`src/rtl/online_otf_converter.sv`:
```
// Online (MSD-first) signed-digit to two's-complement converter using on-the-fly Q/QM registers.
// Optional ONLINE_OTF_BACKTOBACK_EN: accept the next word's MSD in the same cycle the result is taken.
module online_otf_converter #(
    parameter int N = 8
) (
    input  logic       clk,
    input  logic       rst_n,
    input  logic       in_valid,
    output logic       in_ready,
    input  logic       in_p,
    input  logic       in_n,
    output logic       out_valid,
    input  logic       out_ready,
    output logic [N:0] out_data
);

    localparam int CW = (N > 1) ? $clog2(N) : 1;

    typedef enum logic {COLLECT, HOLD} state_t;

    state_t        state, state_nxt;
    logic [N:0]    q, qm, q_upd, qm_upd;
    logic [CW-1:0] cnt;
    logic          accept, last, dig_pos, dig_neg;

    // Code 11 decodes as zero, same as 00.
    assign dig_pos = in_p & ~in_n;
    assign dig_neg = in_n & ~in_p;
    assign accept  = in_valid & in_ready;
    assign last    = (cnt == CW'(N - 1));

    // QM tracks Q-1, so a -1 digit selects QM instead of propagating a borrow.
    always_comb begin
        q_upd  = {q[N-1:0], 1'b0};
        qm_upd = {qm[N-1:0], 1'b1};
        if (dig_pos) begin
            q_upd  = {q[N-1:0], 1'b1};
            qm_upd = {q[N-1:0], 1'b0};
        end else if (dig_neg) begin
            q_upd  = {qm[N-1:0], 1'b1};
            qm_upd = {qm[N-1:0], 1'b0};
        end
    end

    always_ff @(posedge clk or negedge rst_n) begin
        if (!rst_n) state <= COLLECT;
        else        state <= state_nxt;
    end

    always_comb begin
        state_nxt = state;
        case (state)
            COLLECT: if (accept && last) state_nxt = HOLD;
            HOLD: begin
                if (out_ready) begin
`ifdef ONLINE_OTF_BACKTOBACK_EN
                    state_nxt = (accept && last) ? HOLD : COLLECT;
`else
                    state_nxt = COLLECT;
`endif
                end
            end
            default: state_nxt = COLLECT;
        endcase
    end

    always_comb begin
        in_ready  = (state == COLLECT);
        out_valid = (state == HOLD);
`ifdef ONLINE_OTF_BACKTOBACK_EN
        if (state == HOLD) in_ready = out_ready;
`endif
    end

    // Q/QM are cleared when a word completes, so an MSD accepted in HOLD starts a fresh word.
    always_ff @(posedge clk or negedge rst_n) begin
        if (!rst_n) begin
            q        <= '0;
            qm       <= '1;
            cnt      <= '0;
            out_data <= '0;
        end else if (accept) begin
            if (last) begin
                q        <= '0;
                qm       <= '1;
                cnt      <= '0;
                out_data <= q_upd;
            end else begin
                q   <= q_upd;
                qm  <= qm_upd;
                cnt <= cnt + CW'(1);
            end
        end
    end

endmodule
```
`config.mk`:
```
export PLATFORM = asap7
export DESIGN_NAME = online_otf_converter
export DESIGN_NICKNAME = d
export VERILOG_FILES = /design/src/rtl/online_otf_converter.sv
export SDC_FILE = /design/constraint.sdc
export NUM_CORES = 1
export LEC_CHECK = 0
export ABC_AREA = 0
export BUFFER_PORTS_ARGS = -buffer_cell BUFx4_ASAP7_75t_R
export CORE_AREA = 1 1 7.7 7.9
export CORNER = BC
export DETAILED_ROUTE_END_ITERATION = 8
export DIE_AREA = 0 0 8.7 8.9
export PLACE_DENSITY = 0.69
export SYNTH_ARGS = -nofsm -noshare
export SYNTH_HDL_FRONTEND = slang
export SYNTH_SLANG_ARGS = --single-unit
export TNS_END_PERCENT = 100
```
`constraint.sdc`:
```
# times in ps, capacitances in fF
create_clock -name clk -period 280 [get_ports clk]
set_input_delay 28 -clock clk [delete_from_list [all_inputs] [get_ports clk]]
set_output_delay 28 -clock clk [all_outputs]
set_load 2 [all_outputs]
```
==> results by group, run 1 <==
Outcome
  • Status: complete, no violations

Global routing
  • Total global routing overflow: 0
  • GRT Resource Usage Total: 0.0632
  • Vias in the first global route: 1311
  • First-pass GRT wire length: 604 um
  • Largest net degree at the start of global routing: 30

Clock network
  • Clk sinks: 29
  • Clk root buf: BUFx2
  • CTS Buf Count: 5
  • CTS tree: done
  • CTS max path bufs: 2
  • Worst-skew pair later-pin latency: 35 ps
  • CTS clock-pin slew for the worst setup and hold paths: 19 ps
  • CTS H-tree lvls: 2
  • # resized after CTS: 0

Critical path
  • Setup crit start kind: flop
  • Reg2reg end: out_data[0]$_DFFE_PN0P_
  • Worst Path Arrival: 196 ps
  • WP data required: 302 ps
  • Cell depth of the worst flop-to-flop path: 5
  • Reg2reg start: out_valid$_DFF_PN0_
  • Critical path peak fanout: 13
  • CP endpoint kind: flop
  • FF-to-FF setup slack: 106 ps
  • WS Path Type: reg -> reg

Pwr
  • Power Density: 29700 nW/um^2
  • Leak: 12.4 nW
  • Max IR drop VDD: 4.50 mV

Timing
  • Min Hold Slack: 2.01 ps
  • Fin. Hold Viols: 0
  • Layout Skew: 2.54 ps
  • Min cycle time layout: 174 ps
  • Worst-Margin Slew: 58.0 ps
  • Unrepaired setup endpoints after global routing: no
  • Final setup viols: 0
  • Setup tns final: 0 ps
  • Relative slew slack: 0.819
  • Max-slew violations: 0
  • Post-route clock period utilization: 0.622
  • Fmax: 5750 MHz

Routing
  • Via density: 5.97
  • DR iter-0 viols: 37
  • TritonRoute pass-1 iters: 2
  • Post-route DRC: 0
  • Via count: 1343
  • Drt wl/cell: 1.64 um
  • Routed Antenna Nets: 0
  • Detailed Route WL: 369 um

Finish
  • Synth-to-Final Area Change: 20.9%
  • Most frequent cells in the layout: DFFASRHQNx1 (29), TIEHIx1 (29), AND3x1 (16), BUFx4 (16), AO21x1 (15)
  • Final Core Density: 0.573
  • Fin nets: 181
  • Share of cells above drive strength 1: 0.257
  • Number of diodes: 0

Synth
  • Syn avg cell area: 0.167 sq um
  • YS warnings: 1
  • Yosys reg bits: 29
  • Netlist cell types: 26
  • Cells after Synth: 127
  • Post-synthesis sequential area ratio: 0.518
  • Synth area leaders: DFFASRHQNx1 (52%), AND3x1 (6.6%), AO21x1 (6.2%), AOI21x1 (5.5%), AOI22x1 (4.8%)
  • Dominant cell type by area after synthesis: DFFASRHQNx1
  • Synth top area share: 0.518
  • Cell Area, Synth: 21.2 sq um

Min path
  • Worst Hold Class: in -> async

Run
  • Max_cap viols: 0

Floorplan
  • Die width: 8.70 um
  • Row count: 25
  • Core Area: 44.8 sq um
  • Die Y: 8.90 um
  • I/O pin cnt: 17
  • Initial core utilization: 0.474
  • Die footprint: 77.4 sq um

Placement
  • Gpl congestion: 0.499
  • Port Buf Inserts: 16
  • HPWL after DPL: 277 um
==> worst max-delay path by stage <==
stage	depth (start not counted)	end	start
6_report	5	out_data[0]$_DFFE_PN0P_	out_valid$_DFF_PN0_
5_1_grt	5	out_data[0]$_DFFE_PN0P_	out_valid$_DFF_PN0_
4_1_cts	5	out_data[0]$_DFFE_PN0P_	out_valid$_DFF_PN0_
3_5_place_dp	5	out_data[0]$_DFFE_PN0P_	out_valid$_DFF_PN0_
3_3_place_gp	5	out_data[0]$_DFFE_PN0P_	out_valid$_DFF_PN0_
2_1_floorplan	5	out_data[8]$_DFFE_PN0P_	cnt[0]$_DFFE_PN0P_
==> state kept, by name (all words and copies together), names as in the netlist <==
| signal | cells |
|---|---|
| out_valid | 1 |
| qm | 8 |
| cnt | 3 |
| out_data | 9 |
| q | 8 |
==> worst max-delay path: stages, from the launching register on <==
cell and delay (ps):
DFFASRHQNx1 56, NAND2x1 16, BUFx3 28, NOR2x2 28
AND3x1 19, AOI21x1 9
==> cells by family after synthesis <==
group | after synthesis | synth area share
flops | 29 | 0.518
compound gates | 43 | 0.237
xor+xnor | 2 | 0.0151
simple gates | 34 | 0.170
buf+inv | 18 | 0.0590
other cells | 1 | 0.00206
==> metal layers <==
layer | vias to the layer above | global-route usage | wire (um)
M4 | 17 | 0.0222 | 17
M7 | - | 0 | 0
M5 | 0 | 0.0261 | 15
M2 | 767 | 0.132 | 139
M3 | 56 | 0.128 | 196
M1 | 503 | - | -
M6 | 0 | 0 | 0
==> repair_timing <==
action / 4_1_cts / 5_1_grt
hold buffers: 1 / 0
hold endpoints to repair: 1 / 0
setup buffers: 0 / 0
==> final cells by class <==
cell class / instances / area (sq um)
inverter: 13 / 0.598
multi-input combinational: 79 / 8.95
tie: 29 / 1.27
clock buffer: 7 / 0.612
tap: 50 / 1.46
fill: 253 / 19.2
timing repair buffer: 18 / 1.79
sequential: 29 / 11.0
==> Yosys cell counts <==
cell / instances
AND2x2: 4
AND2x4: 6
AND3x1: 16
AO21x1: 15
AO21x2: 1
AOI211x1: 1
AOI21x1: 10
AOI22x1: 7
BUFx12f: 1
BUFx2: 1
BUFx3: 2
BUFx6f: 1
DFFASRHQNx1: 29
INVx1: 11
INVx2: 2
NAND2x1: 2
NAND2x2: 2
NOR2x2: 1
OAI21x1: 2
OAI22x1: 7
OR2x6: 1
OR3x1: 1
OR3x2: 1
TIEHIx1: 1
XNOR2x2: 1
XOR2x2: 1
==> through the flow <==
| step | worst slack (ps) | power, W | instances | area [sq um] |
|---|---|---|---|---|
| finish | 106 | 0.000763 | 225 | 25.7 |
| global route | 100 | 0.000788 | 225 | 25.7 |
| CTS | 106 | 0.000766 | 225 | 25.7 |
| detailed placement | 110 | 0.000675 | 217 | 25.0 |
| global placement | 115 | 0.000671 | 217 | 25.0 |
| floorplan | 120 | 0.000602 | 155 | 22.5 |
==> where the power goes <==
| part | total (W) | switching, W | internal [W] |
|---|---|---|---|
| registers | 0.000338 | 0.0000717 | 0.000266 |
| logic | 0.000331 | 0.000158 | 0.000173 |
| clock network | 0.0000936 | 0.0000491 | 0.0000444 |
(Power assumes the default switching activity.)
==> run 2: changes to the inputs <==
--- a/config.mk
+++ b/config.mk
@@ -5,13 +5,13 @@
 export SDC_FILE = /design/constraint.sdc
 export NUM_CORES = 1
 export LEC_CHECK = 0
-export ABC_AREA = 0
+export ABC_AREA = 1
 export BUFFER_PORTS_ARGS = -buffer_cell BUFx4_ASAP7_75t_R
-export CORE_AREA = 1 1 7.7 7.9
+export CORE_AREA = 1 1 8.2 8.4
 export CORNER = BC
 export DETAILED_ROUTE_END_ITERATION = 8
-export DIE_AREA = 0 0 8.7 8.9
-export PLACE_DENSITY = 0.69
+export DIE_AREA = 0 0 9.2 9.4
+export PLACE_DENSITY = 0.72
 export SYNTH_ARGS = -nofsm -noshare
 export SYNTH_HDL_FRONTEND = slang
 export SYNTH_SLANG_ARGS = --single-unit
==> constraint.sdc (replaced) <==
# times in ps, capacitances in fF
create_clock -name clk -period 150 [get_ports clk]
set_input_delay 15 -clock clk [delete_from_list [all_inputs] [get_ports clk]]
set_output_delay 15 -clock clk [all_outputs]
set_load 2 [all_outputs]
==> run 2 against run 1 <==
  * Wire length increased by 7.0%
  * Global-route usage decreased by 0.072 points
  * Clock power increased to 2.6 times the previous value
  * Power increased by 130%
  * Count of clock-buffer cells in the layout increased by 1
  * Synthesized area increased by 18%
  * Combinational power increased to 2.6 times the previous value
  * Fmax increased by 20%
  * Setup slack got worse by 100 ps
  * Synthesized cell count increased by 37%
  * Flip-flop and latch count unchanged
  * Register-to-register slack got worse by 100 ps
==> results by group, run 2 <==
Outcome
  • Status: complete, no violations

Timing
  • Max-slew violations: 0 (unchanged)
  • Post-route clock period utilization: 0.967 (+0.346)
  • Fmax: 6890 MHz (+20%)
  • Fin. Hold Viols: 0 (unchanged)
  • Min cycle time layout: 145 ps (-28.9 ps)
  • Final setup viols: 0 (unchanged)
  • Layout Skew: 2.55 ps (+0.00822 ps)
  • Relative slew slack: 0.819 (about the same)
  • Unrepaired setup endpoints after global routing: no
  • Setup tns final: 0 ps (unchanged)
  • Worst-Margin Slew: 58.0 ps (+0.0186 ps)

Finish
  • Fin nets: 242 (+34%)
  • Area of the multi-input gates: 12.2 sq um (+36%)
  • Largest Register: out_data
  • Number of diodes: 0 (unchanged)
  • Max reg flops: 9 (unchanged)
  • Commonest non-fill, non-tap cell in the layout: NAND2x1
  • Synth-to-Final Area Change: 24.6%
  • Most frequent cells in the layout: NAND2x1 (41), OAI21x1 (29), DFFASRHQNx1 (29), TIEHIx1 (29), INVx1 (21)
  • Final instance count without filler cells: 291 (+29%)
  • Share of cells above drive strength 1: 0.274 (+0.0171)
  • Fillcell total: 281 (+11%)
  • Register area: 11.0 sq um (unchanged)
  • Largest regs: out_data: 9 flops, q: 8 flops, qm: 8 flops

Synth
  • Largest family of logic cells by synthesized area: simple AND/OR/NAND/NOR gates
  • Netlist cell types: 20 (-23%)
  • Syn avg cell area: 0.144 sq um (-14%)
  • Synth Flop Type: DFFASRHQNx1
  • Synth area leaders: DFFASRHQNx1 (44%), NAND2x1 (14%), OAI21x1 (13%), AOI21x1 (5.6%), INVx1 (3.7%)
  • Post-synthesis compound-gate area fraction: 0.191 (-0.0461)
  • Post-synthesis simple-gate area fraction: 0.277 (+0.107)
  • FFs w/ async S/R, synth: 1.00 (unchanged)
  • Dominant cell type by area after synthesis: DFFASRHQNx1
  • YS warnings: 1 (unchanged)
  • Top-count cell post-synth: NAND2x1
  • Synthesized-area fraction occupied by adder cells: 0 (unchanged)
  • Cell Area, Synth: 25.1 sq um (+18%)
  • Yosys reg bits: 29 (unchanged)
  • Synth top area share: 0.438 (-0.0791)
  • Post-synthesis sequential area ratio: 0.438 (-0.0791)
  • Post-synthesis xor/xnor area fraction: 0.0198 (+0.00467)
  • Cells after Synth: 174 (+37%)
  • Top post-synthesis cells by count: NAND2x1 (41), DFFASRHQNx1 (29), OAI21x1 (29)

Placement
  • Gpl congestion: 0.532 (+6.5%)
  • Inst Count DP: 275 (+27%)
  • HPWL after DPL: 303 um (+9.5%)
  • Port Buf Inserts: 16 (unchanged)

Critical path
  • Reg2reg start: cnt[1]$_DFFE_PN0P_
  • Critical path peak fanout: 5 (-8)
  • WP data required: 173 ps (-129 ps)
  • Setup crit start kind: flop
  • Cell depth of the worst flop-to-flop path: 4 (-1)
  • FF-to-FF setup slack: 5 ps (-101 ps)
  • Worst Path Arrival: 168 ps (-28 ps)
  • WS Path Type: reg -> reg
  • Reg2reg end: qm[3]$_DFFE_PN1P_
  • CP endpoint kind: flop

Global routing
  • Largest net degree at the start of global routing: 18 (-40%)
  • First-pass GRT wire length: 678 um (+12%)
  • Vias in the first global route: 1460 (+11%)
  • GRT Resource Usage Total: 0.0625 (-0.000715)
  • Total global routing overflow: 0 (unchanged)

Routing
  • Post-route DRC: 0 (unchanged)
  • Drt wl/cell: 1.36 um (-17%)
  • TritonRoute pass-1 iters: 2 (unchanged)
  • Routed Antenna Nets: 0 (unchanged)
  • Detailed Route WL: 395 um (+7.0%)
  • M2 Wirelength: 166 um (+19%)
  • Via count: 1560 (+16%)
  • Via density: 5.36 (-10%)
  • WL M4: 31 um (+82%)
  • DR iter-0 viols: 31 (-16%)
  • Routed length on M3: 187 um (-4.6%)

Floorplan
  • Row count: 27 (+8.0%)
  • Initial core utilization: 0.483 (+0.00880)
  • I/O pin cnt: 17 (unchanged)
  • Core Area: 52.0 sq um (+16%)
  • Die width: 9.20 um (+5.7%)
  • Die footprint: 86.5 sq um (+12%)
  • Die Y: 9.40 um (+5.6%)

Clock network
  • CTS Buf Count: 5 (unchanged)
  • CTS max path bufs: 2 (unchanged)
  • Worst-skew pair later-pin latency: 36 ps (about the same)
  • CTS tree: done
  • CTS H-tree lvls: 2 (unchanged)
  • Clk sinks: 29 (unchanged)
  • Clk root buf: BUFx2
  • CTS clock-pin slew for the worst setup and hold paths: 19 ps (about the same)

Pwr
  • Leak: 15.6 nW (+26%)
  • Power Total: 0.00173 W (+130%)
  • Max IR drop VDD: 9.03 mV (+100%)
  • Power Density: 55300 nW/um^2 (+86%)

Min path
  • Worst Hold Class: in -> async

Run
  • Max_cap viols: 0 (unchanged)
## run 2: cell types whose count changed in the layout (fill, tap and decap cells not counted), moves of 10 or more
cell	previous run	this run
NAND2x1	2	41
AND3x1	16	0
OAI21x1	2	29
INVx1	11	21
NOR2x1	0	10
AO21x1	15	0
## run 2: report_power, final
part	switching, W	internal, W	total (W)
sequential	0.000121	0.000493	0.000615
combinational	0.000487	0.000383	0.000870
clock	0.0000999	0.000143	0.000242
total	0.000708	0.00102	0.00173
## run 2: cell families after synthesis
kind of cell	after synthesis
buf+inv	29
xor+xnor	3
other cells	1
compound gates	41
flops	29
simple gates	71
## run 2: routing by layer
metal | track usage | vias up | share of wire
M2 | 0.149 | 849 | 0.42
M5 | 0.0199 | 0 | 0.025
M7 | 0 | - | 0
M6 | 0 | 0 | 0
M4 | 0.0238 | 12 | 0.078
M3 | 0.115 | 74 | 0.47
M1 | - | 625 | -
## run 2: how the worst max path moves through the flow
stage	startpoint	to	slack, ps
global route	out_valid$_DFF_PN0_	out_valid	0.2
CTS	out_valid$_DFF_PN0_	out_valid	1
global placement	out_valid$_DFF_PN0_	out_valid$_DFF_PN0_	7
finish	cnt[1]$_DFFE_PN0P_	qm[3]$_DFFE_PN1P_	5
floorplan	out_valid$_DFF_PN0_	cnt[1]$_DFFE_PN0P_	-0.05
detailed placement	out_valid$_DFF_PN0_	out_valid$_DFF_PN0_	5
## run 2: cell type report
class | count | area share
tie cells | 29 | 0.0406
clock buffers | 8 | 0.0289
repair buffers | 32 | 0.101
flip-flops and latches | 29 | 0.352
multi-input cells | 115 | 0.391
well taps | 54 | 0.0504
inverters | 24 | 0.0364
## run 2: worst max-delay path, stage by stage, from the launching register on
cell and delay, ps:
DFFASRHQNx1 51, BUFx3 22, NOR3x2 17, NOR2x1 28
AOI21x1 13
## run 2: repair_timing
| item | 4_1_cts | 5_1_grt |
|---|---|---|
| endpoints found under the hold margin | 30 | 0 |
| hold buffers | 5 | 0 |
| setup buffers | 0 | 3 |
| resized for setup | 0 | 1 |
| setup endpoints to repair | 0 | 2 |
## run 2: per-stage QoR
step                      setup slack [ps]  cell area [sq um]  hold WS, ps  utilization
after global routing                 0.203               31.2         1.18        0.601
after CTS                            0.994               30.9         1.88        0.595
after detailed placement              5.17               29.6         26.3        0.570
after global placement                6.76               29.6         26.7        0.570
after floorplan                    -0.0454               26.3        -10.8            -
final                                 4.89               31.2         2.90        0.601
